**src/rtl/core_inst_seq.sv**
```systemverilog
// ============================================================================
// core_inst_seq
// ----------------------------------------------------------------------------
// Upstream instruction sequencer for the attention core. A single start pulse
// launches one complete run:
//   Q load -> K load -> kernel load -> execute -> drain wait ->
//   ofifo read into psum memory -> SFP accumulate -> SFP divide -> done
// Q and K rows arrive as a valid/ready stream and are forwarded to the core
// memories on mem_in. Every core operation is issued through the 21-bit inst
// word.
//
// inst and mem_in are registered. What appears on them in a given cycle was
// decided from the state and counter of the previous cycle.
//
// Parameters
//   pr         : Q/K lanes per mem_in beat
//   bw         : bits per lane
//   col        : number of K rows / MAC columns
//   drain_wait : idle cycles between the end of EXEC and the first ofifo read
//                (must be at least 1)
//
// Ports
//   clk       in   1      clock
//   reset     in   1      synchronous active-high reset
//   start     in   1      begin a run; only honoured in IDLE
//   cfg_len   in   5      number of Q rows n; 0 or >16 selects 16
//   in_valid  in   1      in_data beat valid
//   in_ready  out  1      sequencer accepts a beat (LOAD_Q / LOAD_K only)
//   in_data   in   pr*bw  Q/K row data
//   mem_in    out  pr*bw  registered data to the core memories
//   inst      out  21     registered core instruction word
//   busy      out  1      run in progress, up to and including the DONE cycle
//   done      out  1      one-cycle pulse in the DONE state
// ============================================================================
module core_inst_seq #(
    parameter int pr         = 16,
    parameter int bw         = 8,
    parameter int col        = 8,
    parameter int drain_wait = 24
) (
    input  logic               clk,
    input  logic               reset,
    input  logic               start,
    input  logic [4:0]         cfg_len,
    input  logic               in_valid,
    output logic               in_ready,
    input  logic [pr*bw-1:0]   in_data,
    output logic [pr*bw-1:0]   mem_in,
    output logic [20:0]        inst,
    output logic               busy,
    output logic               done
);

    // Instruction word field positions
    localparam int BIT_DIV      = 20;
    localparam int BIT_OFIFO_RD = 16;
    localparam int QK_ADD_HI    = 15;
    localparam int QK_ADD_LO    = 12;
    localparam int PM_ADD_HI    = 11;
    localparam int PM_ADD_LO    = 8;
    localparam int BIT_EXECUTE  = 7;
    localparam int BIT_KLOAD    = 6;
    localparam int BIT_QMEM_RD  = 5;
    localparam int BIT_QMEM_WR  = 4;
    localparam int BIT_KMEM_RD  = 3;
    localparam int BIT_KMEM_WR  = 2;
    localparam int BIT_PMEM_RD  = 1;
    localparam int BIT_PMEM_WR  = 0;

    // The shared counter has to reach the largest per-state count: col in
    // KLOAD, n (up to 16) in EXEC, drain_wait-1 in DRAIN.
    localparam int MAX_A   = (drain_wait > col) ? drain_wait : col;
    localparam int MAX_CNT = (MAX_A > 17) ? MAX_A : 17;
    localparam int CNT_W   = $clog2(MAX_CNT + 1);

    typedef enum logic [3:0] {
        IDLE   = 4'd0,
        LOAD_Q = 4'd1,
        LOAD_K = 4'd2,
        KLOAD  = 4'd3,
        EXEC   = 4'd4,
        DRAIN  = 4'd5,
        OREAD  = 4'd6,
        ACC    = 4'd7,
        DIV    = 4'd8,
        DONE   = 4'd9
    } state_t;

    state_t               state_q, state_d;
    logic [CNT_W-1:0]     cnt_q, cnt_d;
    logic [4:0]           runLen_q, runLen_d;
    logic [20:0]          inst_q, inst_d;
    logic [pr*bw-1:0]     memIn_q, memIn_d;

    logic                 accept;
    logic [CNT_W-1:0]     lenCnt;
    logic [3:0]           addr;
    logic [4:0]           cfgClamped;

    assign accept = in_valid & in_ready;
    assign lenCnt = CNT_W'(runLen_q);
    assign addr   = cnt_q[3:0];

    // A zero length and anything beyond the 16 Q rows the memories hold
    // both mean a full 16-row run.
    assign cfgClamped = ((cfg_len == 5'd0) || (cfg_len > 5'd16)) ? 5'd16 : cfg_len;

    assign inst   = inst_q;
    assign mem_in = memIn_q;

    // State register plus the registered inst/mem_in outputs. Reset drops
    // any run in progress; nothing resumes afterwards.
    always_ff @(posedge clk) begin
        if (reset) begin
            state_q  <= IDLE;
            cnt_q    <= '0;
            runLen_q <= '0;
            inst_q   <= '0;
            memIn_q  <= '0;
        end else begin
            state_q  <= state_d;
            cnt_q    <= cnt_d;
            runLen_q <= runLen_d;
            inst_q   <= inst_d;
            memIn_q  <= memIn_d;
        end
    end

    // Next-state logic. The counter restarts at zero on every state entry.
    // In the load states it advances only on accepted beats, so stalls never
    // skip an address.
    always_comb begin
        state_d  = state_q;
        cnt_d    = cnt_q;
        runLen_d = runLen_q;
        case (state_q)
            IDLE: begin
                if (start) begin
                    runLen_d = cfgClamped;
                    cnt_d    = '0;
                    state_d  = LOAD_Q;
                end
            end
            LOAD_Q: begin
                if (accept) begin
                    if (cnt_q == lenCnt - CNT_W'(1)) begin
                        cnt_d   = '0;
                        state_d = LOAD_K;
                    end else begin
                        cnt_d = cnt_q + CNT_W'(1);
                    end
                end
            end
            LOAD_K: begin
                if (accept) begin
                    if (cnt_q == CNT_W'(col - 1)) begin
                        cnt_d   = '0;
                        state_d = KLOAD;
                    end else begin
                        cnt_d = cnt_q + CNT_W'(1);
                    end
                end
            end
            KLOAD: begin
                // col reads plus one extra cycle for SRAM read latency
                if (cnt_q == CNT_W'(col)) begin
                    cnt_d   = '0;
                    state_d = EXEC;
                end else begin
                    cnt_d = cnt_q + CNT_W'(1);
                end
            end
            EXEC: begin
                // n Q reads plus one trailing execute-only cycle
                if (cnt_q == lenCnt) begin
                    cnt_d   = '0;
                    state_d = DRAIN;
                end else begin
                    cnt_d = cnt_q + CNT_W'(1);
                end
            end
            DRAIN: begin
                if (cnt_q == CNT_W'(drain_wait - 1)) begin
                    cnt_d   = '0;
                    state_d = OREAD;
                end else begin
                    cnt_d = cnt_q + CNT_W'(1);
                end
            end
            OREAD: begin
                if (cnt_q == lenCnt - CNT_W'(1)) begin
                    cnt_d   = '0;
                    state_d = ACC;
                end else begin
                    cnt_d = cnt_q + CNT_W'(1);
                end
            end
            ACC: begin
                if (cnt_q == lenCnt - CNT_W'(1)) begin
                    cnt_d   = '0;
                    state_d = DIV;
                end else begin
                    cnt_d = cnt_q + CNT_W'(1);
                end
            end
            DIV: begin
                cnt_d   = '0;
                state_d = DONE;
            end
            DONE: begin
                cnt_d   = '0;
                state_d = IDLE;
            end
            default: begin
                cnt_d   = '0;
                state_d = IDLE;
            end
        endcase
    end

    // Output logic. inst_d/memIn_d are the values presented one cycle later.
    // mem_in holds its last beat between loads.
    always_comb begin
        in_ready = 1'b0;
        busy     = (state_q != IDLE);
        done     = (state_q == DONE);
        inst_d   = '0;
        memIn_d  = memIn_q;
        case (state_q)
            LOAD_Q: begin
                in_ready = 1'b1;
                if (accept) begin
                    inst_d[BIT_QMEM_WR]            = 1'b1;
                    inst_d[QK_ADD_HI:QK_ADD_LO]    = addr;
                    memIn_d                        = in_data;
                end
            end
            LOAD_K: begin
                in_ready = 1'b1;
                if (accept) begin
                    inst_d[BIT_KMEM_WR]            = 1'b1;
                    inst_d[QK_ADD_HI:QK_ADD_LO]    = addr;
                    memIn_d                        = in_data;
                end
            end
            KLOAD: begin
                inst_d[BIT_KLOAD] = 1'b1;
                if (cnt_q < CNT_W'(col)) begin
                    inst_d[BIT_KMEM_RD]            = 1'b1;
                    inst_d[QK_ADD_HI:QK_ADD_LO]    = addr;
                end
            end
            EXEC: begin
                inst_d[BIT_EXECUTE] = 1'b1;
                if (cnt_q < lenCnt) begin
                    inst_d[BIT_QMEM_RD]            = 1'b1;
                    inst_d[QK_ADD_HI:QK_ADD_LO]    = addr;
                end
            end
            OREAD: begin
                // ofifo pop and psum write happen in the same cycle
                inst_d[BIT_OFIFO_RD]               = 1'b1;
                inst_d[BIT_PMEM_WR]                = 1'b1;
                inst_d[PM_ADD_HI:PM_ADD_LO]        = addr;
            end
            ACC: begin
                inst_d[BIT_PMEM_RD]                = 1'b1;
                inst_d[PM_ADD_HI:PM_ADD_LO]        = addr;
            end
            DIV: begin
                inst_d[BIT_DIV] = 1'b1;
            end
            default: begin
                inst_d = '0;
            end
        endcase
    end

endmodule

```
**config.mk**
```make
export PLATFORM = ihp-sg13g2
export DESIGN_NAME = core_inst_seq
export DESIGN_NICKNAME = d
export VERILOG_FILES = /design/src/rtl/core_inst_seq.sv
export SDC_FILE = /design/constraint.sdc
export NUM_CORES = 1
export LEC_CHECK = 0
export BUFFER_PORTS_ARGS = -buffer_cell sg13g2_buf_2
export CORE_MARGIN = 22
export CORE_UTILIZATION = 50
export DETAILED_ROUTE_END_ITERATION = 6
export GPL_TIMING_DRIVEN = 0
export PLACE_DENSITY = 0.79
export SLEW_MARGIN = 15
export SYNTH_ARGS = -nofsm -noshare
export SYNTH_HDL_FRONTEND = slang
export SYNTH_SLANG_ARGS = --single-unit
```
**constraint.sdc**
```tcl
create_clock -name clk -period 1.7 [get_ports clk]
set_input_delay 0 -clock clk [delete_from_list [all_inputs] [get_ports clk]]
set_output_delay 0 -clock clk [all_outputs]
set_load 0.02 [all_outputs]
```
==> results of run 1 <==
[cell usage after synthesis]
cell type / n / area share, %
nor2_1: 22 / 1.2
nor4_1: 6 / 0.50
buf_2: 25 / 1.7
xnor2_1: 6 / 0.67
tiehi: 1 / 0.056
buf_1: 36 / 2.0
nor2b_1: 8 / 0.56
nand3b_1: 2 / 0.20
xor2_1: 3 / 0.34
buf_4: 3 / 0.34
a22oi_1: 4 / 0.33
buf_8: 1 / 0.18
nand2_2: 1 / 0.084
and4_1: 1 / 0.11
nor3_1: 21 / 1.5
a21o_1: 2 / 0.20
o21ai_1: 6 / 0.42
and2_1: 15 / 1.0
inv_2: 1 / 0.056
inv_1: 10 / 0.42
or3_1: 1 / 0.098
nand3_1: 6 / 0.42
mux2_2: 1 / 0.15
and3_1: 3 / 0.29
buf_16: 1 / 0.35
or2_1: 3 / 0.21
nand2_1: 268 / 15
nand2b_1: 8 / 0.56
a221oi_1: 3 / 0.34
nor2b_2: 1 / 0.098
tielo: 1 / 0.056
a21oi_1: 145 / 10
nand4_1: 3 / 0.25
dfrbpq_1: 159 / 60
[power by group through the flow]
stage	clock [mW]	sequential, mW	combinational [mW]
after detailed placement	0	6.00	2.53
after global placement	0	5.98	2.36
after global routing	4.25	6.02	3.21
after floorplan	0	6.24	1.23
final	4.08	5.99	2.97
after CTS	4.04	5.96	2.77
[routing by layer]
layer   part of all wire [%]  track usage (%)  vias up
Metal2                    51             35.8     3721
Metal4                   8.4             1.57        4
Metal1                     -                -     3894
Metal3                    41             19.5      428
Metal5                 0.028                0        -
[area by class of cell]
type                            count  area share [%]
Clock buffer                       49            7.16
Buffer                             66            2.86
Inverter                           11           0.294
Tie cell                          162            5.60
Sequential cell                   159            37.1
Multi-Input combinational cell    539            21.5
Timing Repair Buffer              481            25.5
Clock inverter                      1          0.0259
[worst max-delay path, stage by stage, from the launching register on]
cell	delay [ps]
dfrbpq_1	180
buf_8	90
xor2_1	120
and2_1	100
buf_2	80
nand2_1	70
buf_2	120
buf_4	140
buf_1	130
buf_2	150
nand2_1	110
a21oi_1	160
[through the flow]
step           cell area (um2)  cells  hold WS [ps]  setup slack, ps
2_1_floorplan            14100    937           103              434
3_3_place_gp             16700   1221           170              272
3_5_place_dp             17100   1274           173            -80.3
4_1_cts                  20900   1465           152             15.9
5_1_grt                  21000   1468           150            -3.53
6_report                 21000   1468           179             74.6
[kinds of logic (layout without fill, tap and decap cells)]
logic type	Yosys count	in the layout	share of synthesized area, %
compound gates	160	160	11.4
xor+xnor	9	9	1.01
buf+inv	77	608	5.11
flops	159	159	60.1
mux	1	1	0.154
other cells	2	162	0.112
simple gates	369	369	22.1
[what timing repair did]
action	4_1_cts	5_1_grt
setup buffers	1	3
resized for setup	5	27
setup endpoints to repair	69	100
pin swaps	1	2
endpoints found under the hold margin	139	0
hold buffers	140	0
[registers in the layout, indices dropped and copies added, names as in the netlist]
| name | flops |
|---|---|
| mem_in | 128 |
| cnt_q | 5 |
| lenCnt | 5 |
| state_q | 4 |
| inst | 17 |
[how the worst min path moves through the flow]
stage | start | to | slack [ps] | cells after the start
floorplan | in_valid | inst[2] | 100 | 2
global placement | in_data[9] | mem_in[9] | 170 | 3
detailed placement | in_data[111] | mem_in[111] | 170 | 3
CTS | in_data[18] | mem_in[18] | 150 | 4
global route | in_data[73] | mem_in[73] | 150 | 4
finish | in_data[73] | mem_in[73] | 180 | 4
==> impl_metrics.toml, run 1 <==
[route]
drt-wirelength-per-cell_um = 29.7
drtIter0Drc = 556
wl_metal2_um = 22200
viasPerCell = 5.48
antenna_left = 0
wl_metal3_um = 17800
vias = 8047
wl_metal4_um = 3680
finalWirelength_um = 43600
firstDrtPassIters = 5
drc = 0

[timing]
worst_slew_margin_rel_pct = 85.5
fin_worst_skew_ps = 12.2
min_period_ps = 1630
finalHoldViolCount = 0
tns_ps = 0
slew_viol_final = 0
setup_viol = 0
drv_fanout = 1
worst_pin_slew_ps = 363
fmax_ghz = 0.615
final.period_utilization_pct = 95.6

[power]
finalPower_mw = 13.0
comb_power_share_pct = 22.8
power_switching_mw = 3.23
p_leak_nw = 482
peakVddDrop_mv = 10.4
seqPwrFrac_pct = 45.9
p_clk_share_pct = 31.3
p_int_mw = 9.81
netSwitchingFraction_pct = 24.8
p_per_area_nw_per_um2 = 620

[clocking]
clock_latency_ps = 380
cts_tree = "done"
cts.reportedPaths.clkPinSlew_ps = 30
clock-sinks = 159
htreeDepth = 5
clock_path_buffers = 3
cts_made_buffers = 49
root_buffer = "buf_8"

[final_layout]
final_cell_mix = "331 x buf_2, 268 x nand2_1, 159 x dfrbpq_1, 159 x tiehi, 145 x a21oi_1"
n_antenna_cell = 0
area_delta_synth_final_pct = 62.0
fill_cells = 912
final_common_cell = "buf_2"
nets = 1606
regArea_um2 = 7790
drive_gt1_share_pct = 26.9
multi_input_area_um2 = 4520
fin_util_pct = 82.3

[worst_setup_path]
startpoint_type = "register"
r2r_slack_ps = 70
r2r_cells = 11
r2r_start = "state_q[1]"
timing.rr.end = "mem_in[82]"
required_ps = 1920
path_class = "register to register"
worstPathMaxFanout = 8
worst_setup_path_end_kind = "register"
critPathCapture = "mem_in[82]"
startpoint = "state_q[1]"
crit_arrival_ps = 1850

[floorplanning]
die_h_um = 205
die_area_um2 = 42000
ios = 289
die_x_um = 205
row_count = 42
core_area_um2 = 25500
tapCellCount = 0
start_util_pct = 50.8

[grt]
grt_overflow_total = 0
grt_start_max_net_pins = 17
grt_pass1_wl_um = 63900
grt_pass1_vias = 8112
antenna_found_initial = 0
grt_usage_pct = 13.7

[status]
status = "finished with violations"
violations = "fanout limit"

[logic_synthesis]
yosysWarnings = 1
syn_inst = 777
synthDistinctLibCells = 34
synth_area_per_cell_um2 = 16.7
synthesis.area_um2 = 13000
synth-seq-area-share_pct = 60.1
ys_ff_latch = 159

[placement]
place.gp.congestion = 0.609
numPortBuffers = 284
hpwl_um = 27900

[flow_run]
maxCapViolCount = 0

[min_path]
hp-class = "input port to register"
(Power assumes the default switching activity.)
==> run 2: changes to the inputs <==
--- a/config.mk
+++ b/config.mk
@@ -6,11 +6,11 @@
 export NUM_CORES = 1
 export LEC_CHECK = 0
 export BUFFER_PORTS_ARGS = -buffer_cell sg13g2_buf_2
-export CORE_MARGIN = 22
-export CORE_UTILIZATION = 50
+export CORE_UTILIZATION = 46
 export DETAILED_ROUTE_END_ITERATION = 6
 export GPL_TIMING_DRIVEN = 0
-export PLACE_DENSITY = 0.79
+export PLACE_DENSITY = 0.77
+export REMOVE_ABC_BUFFERS = 1
 export SLEW_MARGIN = 15
 export SYNTH_ARGS = -nofsm -noshare
 export SYNTH_HDL_FRONTEND = slang
==> constraint.sdc (replaced) <==
create_clock -name clk -period 1.3 [get_ports clk]
set_input_delay 0 -clock clk [delete_from_list [all_inputs] [get_ports clk]]
set_output_delay 0 -clock clk [all_outputs]
set_load 0.02 [all_outputs]
==> run 2 against run 1 <==
The flow finishes with violations (fanout limit, setup timing). Sequential share of layout area fell by 1.9 points. Sequential power rose by 32%. Clock power rose by 33%. Worst setup slack got worse by 140 ps. Utilization fell by 2.7 points. Cell count fell by 0.14%. Design area rose by 5.5%. Largest power group unchanged. Die area fell by 2.1%. Sequential cell count did not move. Critical path depth fell by 3. Clock skew fell by 4.1 ps. Largest cell class unchanged. Clock-buffer cell count did not move. Critical path type unchanged.
==> impl_metrics.toml, run 2 (synthesis gave the netlist of run 1 again) <==
[clocking]
clock_latency_ps = 380
htreeDepth = 5
clock-sinks = 159
clock_path_buffers = 3
root_buffer = "buf_8"
cts_tree = "done"
cts.reportedPaths.clkPinSlew_ps = 30
cts_made_buffers = 49

[timing]
final.period_utilization_pct = 105
worst_slew_margin_rel_pct = 85.5
rsz0062_at_grt = "yes"
drv_fanout = 1
setup_ws_ps = -66.0
whs_ps = 124
min_period_ps = 1370
fmax_ghz = 0.732
fin_worst_skew_ps = 8.13
finalHoldViolCount = 0
setup_viol = 17
slew_viol_final = 0
tns_ps = -364
worst_pin_slew_ps = 364

[worst_setup_path]
r2r_cells = 8
r2r_slack_ps = -70
startpoint_type = "register"
worstPathMaxFanout = 8
path_delay_family = "simple AND/OR/NAND/NOR gates"
crit_chain = "buf_4, xnor2_1, a22oi_1, nand2b_1, a221oi_1, buf_2, and4_1, nor3_1"
cp_num_buf_inv = 2
required_ps = 1550
crit_slowest_cell = "a221oi_1"
worst_setup_path_end_kind = "register"
slowest_delay_ps = 200
path_class = "register to register"
cp.depth = 8
crit_arrival_ps = 1610

[route]
finalWirelength_um = 47100
viasPerCell = 5.97
firstDrtPassIters = 5
antenna_left = 0
vias = 8745
drtIter0Drc = 786
wl_metal2_um = 24600
drc = 0
drt-wirelength-per-cell_um = 32.2
wl_metal3_um = 17200
wl_metal4_um = 5270

[floorplanning]
ios = 289
die_h_um = 203
die_x_um = 203
tapCellCount = 0
core_area_um2 = 27900
die_area_um2 = 41200
row_count = 44
start_util_pct = 46.5

[status]
status = "finished with violations"
violations = "fanout limit, setup timing"

[power]
finalPower_mw = 18.2
p_per_area_nw_per_um2 = 821
p_leak_nw = 599
peakVddDrop_mv = 13.0

[final_layout]
final_common_cell = "buf_2"
area_delta_synth_final_pct = 70.9
fin_util_pct = 79.6
final_cell_mix = "306 x buf_2, 223 x nand2_1, 159 x tiehi"
largest_reg_flops = 128
drive_gt1_share_pct = 35.7
stdcell_area_um2 = 22200
n_antenna_cell = 0
nets = 1604

[grt]
grt_start_max_net_pins = 17
grt_pass1_wl_um = 63100
grt_usage_pct = 13.7
grt_overflow_total = 0
antenna_found_initial = 0
grt_pass1_vias = 7935

[min_path]
hold_depth = 4
hp-class = "input port to register"

[placement]
numPortBuffers = 285
place.gp.congestion = 0.594
postPlaceCellArea_um2 = 16800
hpwl_um = 26600

[flow_run]
maxCapViolCount = 0
[run 2: changes by cell type in the layout (fill, tap and decap cells not counted), sizes merged]
cell         delta
buf             +3
dlygate4sd3     -5
[run 2: worst paths after layout]
kind	to	start
worst max-delay path	cnt_q[1]	cnt_q[1]
worst min register to register	inst[9]	cnt_q[1]
worst min-delay path	mem_in[75]	reset
worst max register to register	cnt_q[1]	cnt_q[1]
[run 2: timing repair]
item	4_1_cts	5_1_grt
setup buffers	22	21
hold endpoints to repair	135	0
resized for setup	91	171
hold buffers	135	0
pin swaps	11	34
endpoints found under the setup margin	145	127
[run 2: layout make-up]
| cell class | instances | area, um2 |
|---|---|---|
| tie cells | 162 | 1180 |
| repair buffers | 545 | 6600 |
| inverters | 11 | 65.3 |
| flip-flops and latches | 159 | 7810 |
| multi-input cells | 539 | 5020 |
| fillers | 939 | 5690 |
| clock buffers | 49 | 1500 |
| clock inverters | 1 | 5.44 |
[run 2: through the flow]
stage	setup WS, ps	std cells
after global placement	-2730	1156
after global routing	-135	1466
after detailed placement	-639	1244
after floorplan	-1350	871
final	-66.0	1466
after CTS	-9.14	1446
[run 2: layer usage]
layer / global-route usage [%] / vias up / part of all wire [%]
Metal3: 17.9 / 673 / 37
Metal1: - / 3885 / -
Metal2: 38.2 / 4174 / 52
Metal5: 0 / - / 0.13
Metal4: 1.32 / 13 / 11
[run 2: tightest hold or removal path, stage by stage]
cell and delay, ps:
buf_2 60, buf_1 150, buf_1 160, a21oi_1 60
[run 2: report_power, final]
part / switching [mW] / internal (mW)
Sequential: 0.286 / 7.59
Combinational: 2.61 / 2.29
Clock: 1.78 / 3.65
==> run 3: changes to the inputs <==
--- a/config.mk
+++ b/config.mk
@@ -5,6 +5,7 @@
 export SDC_FILE = /design/constraint.sdc
 export NUM_CORES = 1
 export LEC_CHECK = 0
+export ABC_AREA = 1
 export BUFFER_PORTS_ARGS = -buffer_cell sg13g2_buf_2
 export CORE_UTILIZATION = 46
 export DETAILED_ROUTE_END_ITERATION = 6
==> run 3 against run 2 <==
The flow still finishes with violations (fanout limit, setup timing). Total power increased by 9.5%. Critical path depth is 4 higher. Sequential cell count is the same. Sequential share of layout area grew 0.66 points. Worst setup slack lost 89 ps. Sequential power up 10%. Die area is 0.47% higher. Critical path type unchanged. Critical endpoint is now mem_in[99]. Non-clock buffer count decreased by 12.
==> impl_metrics.toml, run 3 <==
[status]
status = "finished with violations"
violations = "fanout limit, setup timing"

[grt]
grt_overflow_total = 0
grt_usage_pct = 13.0
metal3_usage_pct = 17.5
grt_busiest_layer = "Metal2"
grt_start_max_net_pins = 17
grt_pass1_vias = 7723
grt_pass1_wl_um = 60000
antenna_found_initial = 0
grtUsagemetal4_pct = 1.24
use_metal2_pct = 35.6

[logic_synthesis]
synth_top_area_cell = "dfrbpq_1"
ys_top_cells_by_count = "159 x dfrbpq_1, 143 x inv_1, 135 x a21oi_1, 135 x o21ai_1, 32 x nand2_1"
syn_inst = 766
ys_top_cells_by_area = "dfrbpq_1 60%, a21oi_1 9.4%, o21ai_1 9.4%, inv_1 6.0%, buf_8 3.3%"
synth_top_area_share_pct = 59.7
synth_most_common_cell = "dfrbpq_1"
synth_area_per_cell_um2 = 17.0
synthDistinctLibCells = 31
yosysWarnings = 1
synth_flop_cell = "dfrbpq_1"
synthesis.area_um2 = 13000
ys_ff_latch = 159
synth-seq-area-share_pct = 59.7

[timing]
worst_pin_slew_ps = 339
finalHoldViolCount = 0
worst_slew_margin_rel_pct = 86.5
setup_viol = 99
fmax_ghz = 0.687
fin_worst_skew_ps = 9.37
min_period_ps = 1460
final.period_utilization_pct = 112
slew_viol_final = 0
rsz0062_at_grt = "yes"
tns_ps = -6090
setup_ws_ps = -155
drv_fanout = 1

[worst_setup_path]
cp.depth = 12
required_ps = 1540
worstPathMaxFanout = 8
cp_num_buf_inv = 6
worst_setup_path_end_kind = "register"
startpoint_type = "register"
r2r_start = "state_q[2]"
slowest_delay_ps = 200
crit_top_cell = "buf_16"
crit_chain = "buf_2, nor3_2, nand2_2, nand2_2, nand2_2, buf_8, buf_16, buf_16, buf_16, buf_16, o21ai_1, a21oi_1"
startpoint = "state_q[2]"
path_class = "register to register"
path_delay_family = "buffers and inverters"
r2r_cells = 12
crit_arrival_ps = 1700
crit_slowest_cell = "dfrbpq_2"

[clocking]
clock-sinks = 159
cts.reportedPaths.clkPinSlew_ps = 30
cts_made_buffers = 49
htreeDepth = 5
clock_path_buffers = 3
clock_latency_ps = 370
root_buffer = "buf_8"
cts_tree = "done"

[final_layout]
final_common_cell = "buf_2"
area_delta_synth_final_pct = 66.9
n_antenna_cell = 0
nets = 1592
drive_gt1_share_pct = 30.4
largest_reg_flops = 128
final_cell_mix = "295 x buf_2, 159 x tiehi, 147 x dfrbpq_1"
fill_cells = 959

[floorplanning]
core_area_um2 = 27900
row_count = 44
die_area_um2 = 41400
start_util_pct = 46.7
die_h_um = 203
die_x_um = 203
ios = 289
tapCellCount = 0

[route]
finalWirelength_um = 46600
drt-wirelength-per-cell_um = 32.0
antenna_left = 0
viasPerCell = 5.87
firstDrtPassIters = 4
vias = 8530
drc = 0
drtIter0Drc = 716

[placement]
numPortBuffers = 285
place.gp.congestion = 0.571
pre_cts_ws_ps = -738
hpwl_um = 25400

[min_path]
hold_depth = 4
hp-class = "input port to register"
worstHoldStart = "reset"

[power]
peakVddDrop_mv = 14.1
p_per_area_nw_per_um2 = 915
finalPower_mw = 19.9
p_leak_nw = 632

[flow_run]
maxCapViolCount = 0
run 3: final timing paths:
path	end	slack (ps)
worst max-delay path	mem_in[99]	-160
worst min-delay path	lenCnt[3]	50
worst max register to register	mem_in[99]	-160
worst min register to register	mem_in[103]	280
run 3: power breakdown:
group | switching (mW) | internal, mW
combinational | 3.15 | 2.70
clock | 1.74 | 3.65
sequential | 0.480 | 8.22
total | 5.37 | 14.6
run 3: cells by family after synthesis:
family,synth area share [%]
xor gates and xnor gates,0.890
and+or+nand+nor,8.14
other,0.111
AOI/OAI and AO/OA,19.1
DFF,59.7
buffers and inverters,12.1
run 3: worst min-delay path, delay by kind of cell:
family	cells	cell delay, ps
buffers and inverters	3	320
AOI/OAI and AO/OA	1	60
run 3: per-layer routing:
| layer | wire [um] | share of wire, % |
|---|---|---|
| Metal5 | 85 | 0.18 |
| Metal4 | 4800 | 10 |
| Metal3 | 17100 | 37 |
| Metal2 | 24600 | 53 |
run 3: repair_timing:
item | CTS | global route
pin swaps | 6 | 35
hold buffers | 136 | 0
endpoints found under the hold margin | 138 | 0
setup buffers | 19 | 31
resized for setup | 56 | 115
setup endpoints to repair | 134 | 126
run 3: cell type report:
cell class / instances / area [um2] / area share (%)
clock inverters: 1 / 5.44 / 0.0250
inverters: 147 / 807 / 3.71
flip-flops and latches: 159 / 7810 / 35.9
tie cells: 162 / 1180 / 5.40
multi-input cells: 403 / 3800 / 17.4
repair buffers: 533 / 6670 / 30.6
clock buffers: 49 / 1500 / 6.91
run 3: metrics by stage:
| stage | hold WS [ps] | instances | utilization (%) | cell area [um2] |
|---|---|---|---|---|
| 3_5_place_dp | 196 | 1228 | 59.2 | 16500 |
| 3_3_place_gp | 193 | 1156 | 57.3 | 16000 |
| 6_report | 47.9 | 1454 | 77.9 | 21800 |
| 2_1_floorplan | 52.7 | 871 | - | 13400 |
| 5_1_grt | 65.9 | 1454 | 77.9 | 21800 |
| 4_1_cts | 13.7 | 1429 | 73.8 | 20600 |
